## config.mk

```make
export PLATFORM = asap7
export DESIGN_NAME = pipe_hazard_ctrl_flat
export DESIGN_NICKNAME = d
export VERILOG_FILES = /design/src/rtl/pipe_hazard_ctrl_pkg.sv /design/src/rtl/pipe_hazard_ctrl_if.sv /design/src/rtl/pipe_hazard_detect.sv /design/src/rtl/pipe_hazard_ctrl.sv /design/src/flat_wrapper.sv
export SDC_FILE = /design/constraint.sdc
export NUM_CORES = 1
export LEC_CHECK = 0
export BUFFER_PORTS_ARGS = -buffer_cell BUFx3_ASAP7_75t_R
export CAP_MARGIN = 20
export CORE_MARGIN = 1
export CORE_UTILIZATION = 41
export CORNER = TC
export DETAILED_ROUTE_END_ITERATION = 10
export PLACE_DENSITY = 0.76
export RECOVER_POWER = 100
export SLEW_MARGIN = 20
export SYNTH_ARGS = -nofsm -noshare
export SYNTH_HDL_FRONTEND = slang
export SYNTH_SLANG_ARGS = --single-unit
```

## constraint.sdc

```tcl
# times in ps, capacitances in fF
create_clock -name clk -period 260 [get_ports clk]
set_clock_uncertainty 15 [all_clocks]
set_input_delay 52 -clock clk [delete_from_list [all_inputs] [get_ports clk]]
set_output_delay 52 -clock clk [all_outputs]
set_load 1 [all_outputs]
```

## src/rtl/pipe_hazard_ctrl_pkg.sv

```systemverilog
// Shared definitions for the pipeline hazard controller.
// Provides the FSM state encoding, register-address width, the zero-register
// constant and a small source-operand match helper.
package pipe_hazard_ctrl_pkg;

    localparam int unsigned REGADDR_W = 5;
    localparam int unsigned STATE_W   = 3;
    localparam int unsigned BUB_W     = 3;

    localparam logic [REGADDR_W-1:0] ZERO_REG = REGADDR_W'(0);

    // Controller states; the encoding is visible on ctrl_state for debug.
    typedef enum logic [STATE_W-1:0] {
        HZ_RUN   = 3'd0,
        HZ_MC    = 3'd1,
        HZ_MEM   = 3'd2,
        HZ_FLUSH = 3'd3
    } hz_state_e;

    // True when an ID source operand is read and names the given destination.
    function automatic logic src_hits(
        input logic                 used,
        input logic [REGADDR_W-1:0] rs,
        input logic [REGADDR_W-1:0] rd
    );
        return used && (rs == rd);
    endfunction

endpackage

```

## src/rtl/pipe_hazard_ctrl_if.sv

```systemverilog
// Datapath <-> hazard controller bundle.
// master : datapath side, drives ID/EX/LS status, receives hold/bubble controls.
// slave  : controller side, receives status, drives pc/ifid/idex/exls controls,
//          mc_kill and the ctrl_state debug view.
interface pipe_hazard_ctrl_if;
    import pipe_hazard_ctrl_pkg::*;

    // Status from the datapath
    logic [REGADDR_W-1:0] id_rs1_addr;
    logic [REGADDR_W-1:0] id_rs2_addr;
    logic                 id_rs1_used;
    logic                 id_rs2_used;
    logic [REGADDR_W-1:0] ex_rd_addr;
    logic                 ex_rd_ena;
    logic                 ex_load_flag;
    logic                 ex_mc_start;
    logic                 ex_mc_done;
    logic                 ex_redirect;
    logic                 ls_trap;
    logic                 ls_mem_busy;

    // Controls back to the datapath
    logic                 pc_stall;
    logic                 ifid_stall;
    logic                 ifid_flush;
    logic                 idex_stall;
    logic                 idex_flush;
    logic                 exls_stall;
    logic                 exls_flush;
    logic                 mc_kill;
    logic [STATE_W-1:0]   ctrl_state;

    modport master (
        output id_rs1_addr, id_rs2_addr, id_rs1_used, id_rs2_used,
               ex_rd_addr, ex_rd_ena, ex_load_flag, ex_mc_start, ex_mc_done,
               ex_redirect, ls_trap, ls_mem_busy,
        input  pc_stall, ifid_stall, ifid_flush, idex_stall, idex_flush,
               exls_stall, exls_flush, mc_kill, ctrl_state
    );

    modport slave (
        input  id_rs1_addr, id_rs2_addr, id_rs1_used, id_rs2_used,
               ex_rd_addr, ex_rd_ena, ex_load_flag, ex_mc_start, ex_mc_done,
               ex_redirect, ls_trap, ls_mem_busy,
        output pc_stall, ifid_stall, ifid_flush, idex_stall, idex_flush,
               exls_stall, exls_flush, mc_kill, ctrl_state
    );

endinterface

```

## src/rtl/pipe_hazard_detect.sv

```systemverilog
// Purely combinational load-use comparator.
// Ports:
//   i_rs1_addr/i_rs2_addr : ID source registers
//   i_rs1_used/i_rs2_used : ID actually reads the source
//   i_rd_addr/i_rd_ena    : EX destination and write enable
//   i_load_flag           : EX instruction is a load
//   o_load_use            : ID needs the load result that EX has not produced yet
module pipe_hazard_detect
    import pipe_hazard_ctrl_pkg::*;
(
    input  logic [REGADDR_W-1:0] i_rs1_addr,
    input  logic [REGADDR_W-1:0] i_rs2_addr,
    input  logic                 i_rs1_used,
    input  logic                 i_rs2_used,
    input  logic [REGADDR_W-1:0] i_rd_addr,
    input  logic                 i_rd_ena,
    input  logic                 i_load_flag,
    output logic                 o_load_use
);

    logic w_src_match;

    assign w_src_match = src_hits(i_rs1_used, i_rs1_addr, i_rd_addr)
                       | src_hits(i_rs2_used, i_rs2_addr, i_rd_addr);

    // Writes to x0 are discarded, so they can never create a dependency.
    assign o_load_use = i_load_flag & i_rd_ena & (i_rd_addr != ZERO_REG) & w_src_match;

endmodule

```

## src/rtl/pipe_hazard_ctrl.sv

```systemverilog
// Central stall/flush sequencer for the 5-stage pipeline.
// Resolves, highest priority first: LS trap, EX redirect, LS memory wait,
// multi-cycle EX op, load-use. Controls are combinational from the state and
// the current inputs; state, bubble counter and perf counters are registered.
// Ports:
//   clk, rst : clock, asynchronous active-high reset
//   hz       : pipe_hazard_ctrl_if.slave (status in, hold/bubble controls out)
//   perf_*   : saturating event counters, present only with
//              YSYX_22051013_PERF_CNT_EN defined
module pipe_hazard_ctrl
    import pipe_hazard_ctrl_pkg::*;
#(
    parameter int unsigned REDIRECT_BUBBLES = 1,
    parameter int unsigned PERF_W           = 32
)(
    input  logic                clk,
    input  logic                rst,
    pipe_hazard_ctrl_if.slave   hz
`ifdef YSYX_22051013_PERF_CNT_EN
    ,
    output logic [PERF_W-1:0]   perf_lu_cnt,
    output logic [PERF_W-1:0]   perf_mc_cnt,
    output logic [PERF_W-1:0]   perf_mem_cnt,
    output logic [PERF_W-1:0]   perf_flush_cnt
`endif
);

    // Elaboration-time parameter sanity.
    if (REDIRECT_BUBBLES < 1 || REDIRECT_BUBBLES > 7) begin : g_bad_redirect_bubbles
        $error("pipe_hazard_ctrl: REDIRECT_BUBBLES must be 1..7");
    end
    if (PERF_W < 1) begin : g_bad_perf_w
        $error("pipe_hazard_ctrl: PERF_W must be at least 1");
    end

    hz_state_e          r_state;
    hz_state_e          w_state_nxt;
    logic [BUB_W-1:0]   r_bub_cnt;
    logic [BUB_W-1:0]   w_bub_nxt;
    logic               w_load_use;

    logic w_pc_stall;
    logic w_ifid_stall;
    logic w_ifid_flush;
    logic w_idex_stall;
    logic w_idex_flush;
    logic w_exls_stall;
    logic w_exls_flush;
    logic w_mc_kill;

    pipe_hazard_detect u_detect (
        .i_rs1_addr  (hz.id_rs1_addr),
        .i_rs2_addr  (hz.id_rs2_addr),
        .i_rs1_used  (hz.id_rs1_used),
        .i_rs2_used  (hz.id_rs2_used),
        .i_rd_addr   (hz.ex_rd_addr),
        .i_rd_ena    (hz.ex_rd_ena),
        .i_load_flag (hz.ex_load_flag),
        .o_load_use  (w_load_use)
    );

    // Priority resolution and next-state; each branch asserts either the hold
    // or the bubble of a register, never both.
    always_comb begin
        w_state_nxt  = r_state;
        w_bub_nxt    = r_bub_cnt;
        w_pc_stall   = 1'b0;
        w_ifid_stall = 1'b0;
        w_ifid_flush = 1'b0;
        w_idex_stall = 1'b0;
        w_idex_flush = 1'b0;
        w_exls_stall = 1'b0;
        w_exls_flush = 1'b0;
        w_mc_kill    = 1'b0;

        if (hz.ls_trap) begin
            w_ifid_flush = 1'b1;
            w_idex_flush = 1'b1;
            w_exls_flush = 1'b1;
            w_mc_kill    = (r_state == HZ_MC);
            w_state_nxt  = HZ_FLUSH;
            w_bub_nxt    = BUB_W'(REDIRECT_BUBBLES);
        end else if (hz.ex_redirect && !hz.ls_mem_busy && r_state != HZ_MC) begin
            // EX holds the multi-cycle op while in HZ_MC, so no redirect can
            // originate there; a redirect during memory wait is held in EX.
            w_ifid_flush = 1'b1;
            w_idex_flush = 1'b1;
            w_state_nxt  = HZ_FLUSH;
            w_bub_nxt    = BUB_W'(REDIRECT_BUBBLES);
        end else if (hz.ls_mem_busy && r_state != HZ_MC) begin
            // LS carries a bubble during HZ_MC, so busy is only meaningful
            // elsewhere. A FLUSH sequence is frozen, not abandoned.
            w_pc_stall   = 1'b1;
            w_ifid_stall = 1'b1;
            w_idex_stall = 1'b1;
            w_exls_stall = 1'b1;
            if (r_state != HZ_FLUSH) begin
                w_state_nxt = HZ_MEM;
            end
        end else begin
            case (r_state)
                HZ_MC: begin
                    if (hz.ex_mc_done) begin
                        w_state_nxt = HZ_RUN;
                    end else begin
                        w_pc_stall   = 1'b1;
                        w_ifid_stall = 1'b1;
                        w_idex_stall = 1'b1;
                        w_exls_flush = 1'b1;
                    end
                end
                HZ_FLUSH: begin
                    w_ifid_flush = 1'b1;
                    if (r_bub_cnt != BUB_W'(0)) begin
                        w_bub_nxt = r_bub_cnt - BUB_W'(1);
                    end
                    if (r_bub_cnt <= BUB_W'(1)) begin
                        w_state_nxt = HZ_RUN;
                    end
                end
                default: begin
                    // RUN, or the first non-busy cycle of MEM_WAIT which
                    // behaves as RUN so a pending dependency is not skipped.
                    w_state_nxt = HZ_RUN;
                    if (hz.ex_mc_start && !hz.ex_mc_done) begin
                        w_state_nxt = HZ_MC;
                    end else if (w_load_use) begin
                        w_pc_stall   = 1'b1;
                        w_ifid_stall = 1'b1;
                        w_idex_flush = 1'b1;
                    end
                end
            endcase
        end
    end

    // State and bubble counter.
    always_ff @(posedge clk or posedge rst) begin
        if (rst) begin
            r_state   <= HZ_RUN;
            r_bub_cnt <= BUB_W'(0);
        end else begin
            r_state   <= w_state_nxt;
            r_bub_cnt <= w_bub_nxt;
        end
    end

    // Controls are forced low while reset is asserted, independent of inputs.
    assign hz.pc_stall   = w_pc_stall   & ~rst;
    assign hz.ifid_stall = w_ifid_stall & ~rst;
    assign hz.ifid_flush = w_ifid_flush & ~rst;
    assign hz.idex_stall = w_idex_stall & ~rst;
    assign hz.idex_flush = w_idex_flush & ~rst;
    assign hz.exls_stall = w_exls_stall & ~rst;
    assign hz.exls_flush = w_exls_flush & ~rst;
    assign hz.mc_kill    = w_mc_kill    & ~rst;
    assign hz.ctrl_state = r_state;

`ifdef YSYX_22051013_PERF_CNT_EN
    logic [PERF_W-1:0] r_perf_lu;
    logic [PERF_W-1:0] r_perf_mc;
    logic [PERF_W-1:0] r_perf_mem;
    logic [PERF_W-1:0] r_perf_flush;
    logic              w_win_lu;
    logic              w_win_mc;
    logic              w_win_mem;
    logic              w_win_flush;

    // Winning cause recovered from the control pattern each cause produces.
    assign w_win_flush = w_ifid_flush;
    assign w_win_lu    = w_idex_flush & ~w_ifid_flush;
    assign w_win_mem   = w_exls_stall;
    assign w_win_mc    = w_idex_stall & ~w_exls_stall;

    // Saturating event counters.
    always_ff @(posedge clk or posedge rst) begin
        if (rst) begin
            r_perf_lu    <= PERF_W'(0);
            r_perf_mc    <= PERF_W'(0);
            r_perf_mem   <= PERF_W'(0);
            r_perf_flush <= PERF_W'(0);
        end else begin
            if (w_win_lu && (r_perf_lu != '1)) begin
                r_perf_lu <= r_perf_lu + PERF_W'(1);
            end
            if (w_win_mc && (r_perf_mc != '1)) begin
                r_perf_mc <= r_perf_mc + PERF_W'(1);
            end
            if (w_win_mem && (r_perf_mem != '1)) begin
                r_perf_mem <= r_perf_mem + PERF_W'(1);
            end
            if (w_win_flush && (r_perf_flush != '1)) begin
                r_perf_flush <= r_perf_flush + PERF_W'(1);
            end
        end
    end

    assign perf_lu_cnt    = r_perf_lu;
    assign perf_mc_cnt    = r_perf_mc;
    assign perf_mem_cnt   = r_perf_mem;
    assign perf_flush_cnt = r_perf_flush;
`endif

endmodule
```

## src/flat_wrapper.sv

```systemverilog
// flat-port wrapper written by rule: the top's interface ports become plain ports
module pipe_hazard_ctrl_flat import pipe_hazard_ctrl_pkg::*;
#(
    parameter int unsigned REDIRECT_BUBBLES = 1,
    parameter int unsigned PERF_W           = 32
)
  (clk, rst, hz_id_rs1_addr, hz_id_rs2_addr, hz_id_rs1_used, hz_id_rs2_used, hz_ex_rd_addr, hz_ex_rd_ena, hz_ex_load_flag, hz_ex_mc_start, hz_ex_mc_done, hz_ex_redirect, hz_ls_trap, hz_ls_mem_busy, hz_pc_stall, hz_ifid_stall, hz_ifid_flush, hz_idex_stall, hz_idex_flush, hz_exls_stall, hz_exls_flush, hz_mc_kill, hz_ctrl_state);
  pipe_hazard_ctrl_if hz_i ();
  input  logic clk;
  input  logic rst;
  input wire logic [$bits(hz_i.id_rs1_addr)-1:0] hz_id_rs1_addr;
  input wire logic [$bits(hz_i.id_rs2_addr)-1:0] hz_id_rs2_addr;
  input wire logic [$bits(hz_i.id_rs1_used)-1:0] hz_id_rs1_used;
  input wire logic [$bits(hz_i.id_rs2_used)-1:0] hz_id_rs2_used;
  input wire logic [$bits(hz_i.ex_rd_addr)-1:0] hz_ex_rd_addr;
  input wire logic [$bits(hz_i.ex_rd_ena)-1:0] hz_ex_rd_ena;
  input wire logic [$bits(hz_i.ex_load_flag)-1:0] hz_ex_load_flag;
  input wire logic [$bits(hz_i.ex_mc_start)-1:0] hz_ex_mc_start;
  input wire logic [$bits(hz_i.ex_mc_done)-1:0] hz_ex_mc_done;
  input wire logic [$bits(hz_i.ex_redirect)-1:0] hz_ex_redirect;
  input wire logic [$bits(hz_i.ls_trap)-1:0] hz_ls_trap;
  input wire logic [$bits(hz_i.ls_mem_busy)-1:0] hz_ls_mem_busy;
  output wire logic [$bits(hz_i.pc_stall)-1:0] hz_pc_stall;
  output wire logic [$bits(hz_i.ifid_stall)-1:0] hz_ifid_stall;
  output wire logic [$bits(hz_i.ifid_flush)-1:0] hz_ifid_flush;
  output wire logic [$bits(hz_i.idex_stall)-1:0] hz_idex_stall;
  output wire logic [$bits(hz_i.idex_flush)-1:0] hz_idex_flush;
  output wire logic [$bits(hz_i.exls_stall)-1:0] hz_exls_stall;
  output wire logic [$bits(hz_i.exls_flush)-1:0] hz_exls_flush;
  output wire logic [$bits(hz_i.mc_kill)-1:0] hz_mc_kill;
  output wire logic [$bits(hz_i.ctrl_state)-1:0] hz_ctrl_state;
  assign hz_i.id_rs1_addr = hz_id_rs1_addr;
  assign hz_i.id_rs2_addr = hz_id_rs2_addr;
  assign hz_i.id_rs1_used = hz_id_rs1_used;
  assign hz_i.id_rs2_used = hz_id_rs2_used;
  assign hz_i.ex_rd_addr = hz_ex_rd_addr;
  assign hz_i.ex_rd_ena = hz_ex_rd_ena;
  assign hz_i.ex_load_flag = hz_ex_load_flag;
  assign hz_i.ex_mc_start = hz_ex_mc_start;
  assign hz_i.ex_mc_done = hz_ex_mc_done;
  assign hz_i.ex_redirect = hz_ex_redirect;
  assign hz_i.ls_trap = hz_ls_trap;
  assign hz_i.ls_mem_busy = hz_ls_mem_busy;
  assign hz_pc_stall = hz_i.pc_stall;
  assign hz_ifid_stall = hz_i.ifid_stall;
  assign hz_ifid_flush = hz_i.ifid_flush;
  assign hz_idex_stall = hz_i.idex_stall;
  assign hz_idex_flush = hz_i.idex_flush;
  assign hz_exls_stall = hz_i.exls_stall;
  assign hz_exls_flush = hz_i.exls_flush;
  assign hz_mc_kill = hz_i.mc_kill;
  assign hz_ctrl_state = hz_i.ctrl_state;
  pipe_hazard_ctrl #(.REDIRECT_BUBBLES(REDIRECT_BUBBLES), .PERF_W(PERF_W)) u_core (.clk(clk), .rst(rst), .hz(hz_i));
endmodule
```

Yosys cells after proc, flatten, opt, wreduce, memory -nomap -nowiden
Index checks and enable logic that the tools add are counted.

operators by class
  bitwise gates (word level) = 12
  muxes and demuxes = 39
  magnitude comparators = 1
  add/subtract/negate cells = 1
  eq/ne operators = 10
  reduce and logical (&&, ||, !) cells = 15

operators by type and width
  cell                                                                   number
  3-bit 2-to-1 mux                                                       11
  1-bit 2-to-1 mux                                                       26
  1-bit bitwise AND                                                      10
  5-bit equality test                                                    2
  3-bit nonzero test                                                     3
  1-bit logical AND                                                      6
  3-bit by 2-bit != test with 1-bit output, second input constant        2
  3-bit case mux with 2 select lines                                     1
  3-bit AND reduction                                                    2
  5-bit by 2-bit != test with 1-bit output, second input constant        1
  5-bit != test, second input constant                                   1
  5-bit nonzero test                                                     1
  4-bit by 3-bit != test with 1-bit output, second input constant        1
  3-bit by 1-bit equality test with 1-bit output, second input constant  1
  3-bit by 2-bit equality test with 1-bit output, second input constant  1
  3-bit by 1-bit <= comparator with 1-bit output, second input constant  1
  3-bit by 1-bit != test with 1-bit output, second input constant        1
  3-bit by 1-bit subtractor with 3-bit output, second input constant     1
  1-bit zero test                                                        2
  1-bit case mux with 2 select lines                                     1
  2-bit OR reduction                                                     1
  1-bit inverter                                                         1
  1-bit OR                                                               1

word-level totals
  output and inout bits = 11
  register bits after elaboration = 6
  logic and storage cells = 80
  bits of input ports = 26

Longest topological paths before layout
Gate-level depths: netlist of the first run.

  depth after elaboration = 11
  mapped depth = 6
  depth with buffers taken out = 5

Modules after synthesis
From an unflattened synthesis of the first run, not the netlist that was laid out.

second synthesis, totals
  cell total of the unflattened synthesis = 67
  area, all modules = 8.325 sq um

by module, submodules not included
  module              instances  area each (sq um)  sequential area each (sq um)  cells each
  pipe_hazard_ctrl    1          6.007              1.895                         50
  pipe_hazard_detect  1          2.318              0.000                         17

Worst setup path before layout of the first run
Ideal clock, no wire load.

  path kind = flip-flop to output port
  start point = register u_core.r_state[0], in the netlist u_core.hz.ctrl_state[0]
  end point = output port hz_pc_stall
  buffers on the path = 1
  stages on the path, launching flop included = 7
  arrival time = 208.3 ps
  setup slack = -15.3 ps
  required time = 193.0 ps
  cells stage by stage = DFFASRHQNx1 > INVx3 > AND3x1 > AO21x1 > AO21x1 > AND3x1 > BUFx2

on the way
  longest elaborated chain between the ends = 6
  elaborated cells between the ends (all ways) = 10
  classes of those cells = eq/ne (3); mux (4); bitwise (1); reduce/logical (2)

RTL lines
  item                                                                     RTL line                 text
  start, declared                                                          pipe_hazard_ctrl.sv:36   hz_state_e r_state;
  start signal, assigned                                                   pipe_hazard_ctrl.sv:143  r_state <= w_state_nxt;
  3-bit by 2-bit equality test with 1-bit output (tied with other cells)   n/a
  1-bit case mux with 2 select lines or 1-bit logical AND (tied branches)  n/a
  1-bit 2-to-1 mux                                                         n/a
  1-bit 2-to-1 mux * (2 in a row)                                          n/a
  1-bit bitwise AND *                                                      n/a
  end, declared                                                            flat_wrapper.sv:23       output wire logic [$bits(hz_i.pc_stall)-1:0] hz_pc_stall;

Mark *: on every way between the ends. The rest lies on a longest branch, timed or not.

Worst setup path in the final report of the first run
  start point = register u_core.r_state[0], in the netlist u_core.hz.ctrl_state[0]
  end point = output port hz_pc_stall

on the way
  longest elaborated chain between the ends = 6
  elaborated cells between the ends (all ways) = 10
  classes of those cells = eq/ne (3); mux (4); bitwise (1); reduce/logical (2)

RTL lines
  item                                                                     RTL line                                         text
  3-bit by 2-bit equality test with 1-bit output (tied with other cells)   pipe_hazard_ctrl.sv:101                          case (r_state)
  1-bit case mux with 2 select lines or 1-bit logical AND (tied branches)  pipe_hazard_ctrl.sv:101, pipe_hazard_ctrl.sv:90
  1-bit 2-to-1 mux                                                         pipe_hazard_ctrl.sv:90                           end else if (hz.ls_mem_busy && r_state != HZ_MC) begin
  1-bit 2-to-1 mux *                                                       pipe_hazard_ctrl.sv:83                           end else if (hz.ex_redirect && !hz.ls_mem_busy && r_state != HZ_MC) begin
  1-bit 2-to-1 mux *                                                       pipe_hazard_ctrl.sv:76                           if (hz.ls_trap) begin
  1-bit bitwise AND *                                                      pipe_hazard_ctrl.sv:149                          assign hz.pc_stall = w_pc_stall & ~rst;

Marks and branches as above.

==> results of run 1 <==
## repair_timing
item / in CTS / in global routing
setup buffers: 2 / 1
endpoints found under the setup margin: 7 / 11
gates cloned: 0 / 0
hold buffers: 0 / 0
pin swaps: 3 / 2
resized for setup: 1 / 1
## area by class of cell
type	count	area, um2	area share, %
Tap cell	34	0.991	6.78
Sequential cell	5	1.90	13.0
Clock buffer	4	0.292	1.99
Inverter	7	0.452	3.09
Timing Repair Buffer	53	4.67	31.9
Multi-Input combinational cell	52	6.07	41.5
Tie cell	6	0.262	1.79
## sequential cells by signal, summed over array words and instances, names as in the netlist
register,cells
u_core.hz.ctrl_state,2
u_core.r_bub_cnt,3
## worst max-delay path: stages (launching register included)
cell	delay, ps
DFFASRHQNx1	71
BUFx3	28
AND5x1	38
AO21x1	20
AND3x1	29
BUFx3	20
## stage by stage
step                      hold WS [ps]  total power, mW  utilization (%)  cell area, um2  setup TNS (ps)
after floorplan                   31.5           0.0668                -            9.30           -14.5
after global placement            46.4           0.0911             65.6            14.0           -67.8
after detailed placement          46.9           0.0915             65.6            14.0           -76.3
after CTS                         31.6            0.118             67.9            14.5            -232
after global routing              33.1            0.123             68.6            14.6            -317
final                             33.1            0.118             68.6            14.6            -246
## layout by cell type, fill, tap and decap left out
| cell type | netlist | final |
|---|---|---|
| TIELOx1 | 1 | 1 |
| TIEHIx1 | 1 | 5 |
| OAI22x1 | 1 | 1 |
| INVx3 | 1 | 1 |
| OA21x2 | 3 | 3 |
| DFFASRHQNx1 | 5 | 5 |
| INVx2 | 1 | 1 |
| OA211x2 | 3 | 3 |
| AND3x1 | 4 | 4 |
| OR3x1 | 2 | 2 |
| AOI21x1 | 3 | 3 |
| OA31x2 | 1 | 1 |
| NAND2x1 | 6 | 5 |
| XNOR2x2 | 10 | 10 |
| BUFx4f | 0 | 1 |
| AND4x2 | 1 | 1 |
| OR2x2 | 2 | 2 |
| AND5x1 | 1 | 1 |
| BUFx3 | 0 | 52 |
| AO21x1 | 5 | 5 |
| NAND2x2 | 0 | 1 |
| AO211x2 | 1 | 1 |
| NOR2x1 | 2 | 2 |
| OR5x1 | 1 | 1 |
| BUFx2 | 2 | 4 |
| INVx1 | 4 | 4 |
| AO32x1 | 2 | 2 |
| AND2x2 | 2 | 2 |
| INVx8 | 1 | 1 |
| AND4x1 | 2 | 2 |
## power by group through the flow
| stage | logic (mW) | clock network, mW | registers (mW) |
|---|---|---|---|
| 2_1_floorplan | 0.0398 | 0 | 0.0270 |
| 3_3_place_gp | 0.0648 | 0 | 0.0263 |
| 3_5_place_dp | 0.0651 | 0 | 0.0264 |
| 4_1_cts | 0.0672 | 0.0247 | 0.0262 |
| 5_1_grt | 0.0708 | 0.0255 | 0.0264 |
| 6_report | 0.0679 | 0.0244 | 0.0262 |
## synthesized netlist by cell type (all sizes together)
cell       number
XNOR2          10
INV             7
NAND2           6
AO21            5
DFFASRHQN       5
AND3            4
BUF             4
AND4            3
AOI21           3
OA211           3
OA21            3
AND2            2
AO32            2
NOR2            2
OR2             2
OR3             2
AND5            1
AO211           1
OA31            1
OAI22           1
OR5             1
TIEHI           1
TIELO           1
## layer usage
layer  GRT usage (%)  routed length [um]  up-vias
M1                 -                   -      351
M7                 0                   0        -
M2              12.0                  68      419
M5              5.57                  26        0
M4              2.14                  20       26
M3              11.6                  96       57
M6                 0                   0        0
## kinds of logic (layout without fill, tap and decap cells)
family                 Yosys count  in the layout  share of synthesized area, %
buffers and inverters           11             64                          12.3
AND/OR/NAND/NOR                 23             23                          23.4
AO/OA/AOI/OAI                   19             19                          25.0
XOR/XNOR                        10             10                          17.6
flip-flops                       5              5                          20.8
other                            2              6                         0.960
## worst max path at each step
stage | startpoint | end | cells past startpoint
after floorplan | u_core.hz.ctrl_state[0] | hz_pc_stall | 6
after global placement | hz_ex_rd_addr[4] | hz_ifid_stall | 7
after detailed placement | hz_ex_rd_addr[4] | hz_pc_stall | 7
after CTS | u_core.hz.ctrl_state[1] | hz_idex_flush | 6
after global routing | u_core.hz.ctrl_state[0] | hz_pc_stall | 6
final | u_core.hz.ctrl_state[0] | hz_pc_stall | 5
==> run summary, run 1 <==
Status = finished with violations
Failing checks = negative setup slack
DRT antenna net count = 0
Static Leakage = 13.0 nW
Hold WC Path Type = in2reg
Area of the mapped netlist = 9.11 um2
Count of final max-slew check failures = 0
Synth cell types = 28
Number of global-route vias before repair = 938
Nets@finish = 154
Cts bufs inserted = 3
Grt ovf = 0
Req. time, crit path = 193 ps
Area growth syn-to-layout = 60.5%
RSZ-0062 raised after global routing = true
Ratio of cells with drive above 1 in the final layout = 66.1%
Average wire per standard cell = 1.31 um
RR Startpoint = u_core.hz.ctrl_state[0]
Hold path cells = 3
TritonCTS clock tree = built
Placer congestion estimate = 0.479
Clock share of power = 20.6%
Dpl hpwl = 184 um
Pin count of the biggest net entering global routing = 9
Highest Clock Rate = 3240 MHz
Fin cells = 161
Comb pwr share = 57.3%
Fill cells = 129
Initial Util = 42.8%
Total GRT Usage = 6.30%
Sequential power share = 22.1%
Vias = 853
Worst VDD drop = 3.44 mV
Die Wd = 6.71 um
Worst rel slew slack = 85.5%
Post-synthesis sequential area ratio = 20.8%
Crit end category = primary output
DP Worst Slack = -32.1 ps
DR vias/cell = 5.30
Max_cap viols = 0
Htree depth = 1
WL final = 211 um
Die area = 45.1 um2
Drt first pass iters = 2
Worst Hold Launch = hz_ex_mc_done
Final Hold Viols = 0
Vert. Die Dim = 6.71 um
Final Worst Setup Slack = -49.1 ps
RR Endpoint = u_core.r_bub_cnt[0]
IO Pins = 37
Root Buffer = BUFx2
Switch Pwr = 0.0392 mW
Critical Path Fanout Max = 3
Mapped Cells = 70
Clk slew on worst S/H paths = 12 ps
Port Buffer Count = 35
Reg2reg path depth = 7
Syn avg cell area = 0.130 um2
Startpoint types = register
Slew @ Worst Pin = 46.3 ps
Number of synthesized register bits = 5
Core footprint = 21.3 um2
Dominant cell type by area after synthesis = DFFASRHQNx1
Final setup vio count = 10
Flop2flop setup slack = -8 ps
Worst skew pair latency = 35 ps
Worst Path Arrival = 242 ps
Setup Crit Path Kind = reg2out
DP Cell Count = 154
DR iter-0 viols = 18
Min Tclk post-route = 309 ps
CTS max path bufs = 2
PD cells = 8100 nW/um2
Diodes inserted = 0
Worst Hold Path EP = u_core.hz.ctrl_state[0]
First-pass GRT wire length = 361 um
Synth area leaders = DFFASRHQNx1 21%, XNOR2x2 18%, BUFx12f 5.8%
Sink Count = 5
Final Cycle Share = 119%
Synth top area share = 20.8%
DRC Markers = 0
Syn. warnings = 1
Sw Share = 33.1%
Cell-internal power = 0.0792 mW
Site Rows = 17
(Power assumes the default switching activity.)
==> run 2: changes to the inputs <==
--- a/config.mk
+++ b/config.mk
@@ -10,6 +10,7 @@
 export CORE_MARGIN = 1
 export CORE_UTILIZATION = 41
 export CORNER = TC
+export CTS_BUF_LIST = BUFx16f_ASAP7_75t_R
 export DETAILED_ROUTE_END_ITERATION = 10
 export PLACE_DENSITY = 0.76
 export RECOVER_POWER = 100
==> run 2 against run 1 <==
The flow still finishes with violations (negative setup slack). Global-route usage increased by 0.25 points. Power increased by 61%. First-iteration DRC count increased by 5.6%. Die area unchanged. Flip-flop and latch count unchanged. Non-clock buffer count increased by 1. Fmax increased by 0.37%. Cell area increased by 5.0%. Combinational power decreased by 0.6%. Critical path type unchanged. Highest routed layer unchanged.
==> run summary, run 2 (synthesis gave the netlist of run 1 again) <==
Worst rel slew slack = 85.6%
First-pass GRT wire length = 373 um
Pin count of the biggest net entering global routing = 9
Grt ovf = 0
DRC Markers = 0
Drt first pass iters = 2
Die Wd = 6.71 um
Cts bufs inserted = 3
Worst Hold Path EP = u_core.hz.ctrl_state[0]
Setup Crit Path Kind = reg2out
Fill cells = 131
CTS max path bufs = 2
RR Startpoint = u_core.hz.ctrl_state[0]
Post-Route Utilization = 72.0%
DR vias/cell = 5.40
WL final = 220 um
Diodes inserted = 0
Critical Path Fanout Max = 4
Worst Hold Launch = hz_ex_mc_done
RR Endpoint = u_core.r_bub_cnt[0]
Die area = 45.1 um2
Failing checks = negative setup slack
Reg2reg path depth = 7
Final Hold Viols = 0
Register area = 1.90 um2
Area growth syn-to-layout = 68.5%
CP max stage cell = DFFASRHQNx1
Vert. Die Dim = 6.71 um
Final Cycle Share = 118%
Final Worst Setup Slack = -47.9 ps
Req. time, crit path = 193 ps
Worst-path cell chain = BUFx3, INVx8, OA211x2, OR2x2, AO32x1, BUFx3
Fin cells = 162
Clk slew on worst S/H paths = 7 ps
Average wire per standard cell = 1.36 um
DR iter-0 viols = 19
Slew @ Worst Pin = 46.0 ps
Largest register FFs = 3
TNS Setup = -245 ps
Multi-input logic area = 6.07 um2
Most common cell after layout, fill and taps aside = BUFx3
Vias = 875
Largest Register = u_core.r_bub_cnt
DP Cell Count = 154
DP Worst Slack = -32.1 ps
Total GRT Usage = 6.55%
Crit end category = primary output
TritonCTS clock tree = built
Hold WC Path Type = in2reg
Root Buffer = BUFx16f
PD cells = 12400 nW/um2
Count of final max-slew check failures = 0
Sink Count = 5
DRT antenna net count = 0
Hold path cells = 3
Final setup vio count = 11
Static Leakage = 14.2 nW
Core footprint = 21.3 um2
Htree depth = 1
Worst VDD drop = 7.21 mV
Initial Util = 42.8%
Port Buffer Count = 35
Status = finished with violations
IO Pins = 37
Worst Path Arrival = 241 ps
Startpoint types = register
Cts hold-fix bufs = 0
Fin Hold WS = 35.5 ps
RSZ-0062 raised after global routing = true
Nets@finish = 155
Placer congestion estimate = 0.479
Dpl hpwl = 184 um
Ratio of cells with drive above 1 in the final layout = 65.6%
Min Tclk post-route = 308 ps
Flop2flop setup slack = -12 ps
Max_cap viols = 0
Number of global-route vias before repair = 948
CP peak stage delay = 58 ps
Site Rows = 17
Most frequent cells in the layout = 51 x BUFx3, 10 x XNOR2x2
CP most frequent cell = BUFx3
Worst skew pair latency = 34 ps
Highest Clock Rate = 3250 MHz
run 2: final cells by class:
cell class / instances / area share (%)
flip-flops and latches: 5 / 12.3
repair buffers: 54 / 30.5
inverters: 7 / 2.94
clock buffers: 3 / 6.27
clock inverters: 1 / 0.285
well taps: 34 / 6.46
multi-input cells: 52 / 39.5
tie cells: 6 / 1.71
run 2: metrics by stage:
step / total power [mW] / instance area (um2)
4_1_cts: 0.191 / 15.2
3_5_place_dp: 0.0915 / 14.0
5_1_grt: 0.196 / 15.4
2_1_floorplan: 0.0668 / 9.30
6_report: 0.191 / 15.4
3_3_place_gp: 0.0911 / 14.0
run 2: worst max path at each step:
stage	from	end	slack (ps)	depth (start not counted)
floorplan	u_core.hz.ctrl_state[0]	hz_pc_stall	-15	6
global placement	hz_ex_rd_addr[4]	hz_ifid_stall	-28	7
detailed placement	hz_ex_rd_addr[4]	hz_pc_stall	-32	7
CTS	u_core.hz.ctrl_state[1]	hz_idex_flush	-48	6
global route	u_core.hz.ctrl_state[1]	hz_idex_flush	-53	6
finish	u_core.hz.ctrl_state[1]	hz_idex_flush	-48	6
run 2: power by group:
part           switching (mW)  total [mW]  internal (mW)
sequential            0.00345      0.0264         0.0230
clock                  0.0166      0.0966         0.0800
combinational          0.0269      0.0675         0.0406
total                  0.0469       0.191          0.144
run 2: worst max-delay path: cells and delay by family, from the launching register on:
family | cells | cell delay [ps]
AO/OA/AOI/OAI | 2 | 67
flip-flops | 1 | 58
buffers and inverters | 3 | 53
AND/OR/NAND/NOR | 1 | 27
run 2: repair_timing:
item,CTS,global route
setup endpoints to repair,6,11
setup buffers,2,2
pin swaps,3,2
gates resized for setup,1,1
hold endpoints to repair,0,0
run 2: routing by layer:
metal / wire [um] / vias up / share of wire, % / track usage, %
M1: - / 353 / - / -
M2: 70 / 437 / 32 / 12.4
M3: 101 / 58 / 46 / 12.2
M4: 20 / 27 / 9.1 / 2.04
M5: 27 / 0 / 12 / 5.97
M6: 0 / 0 / 0 / 0
M7: 0 / - / 0 / 0
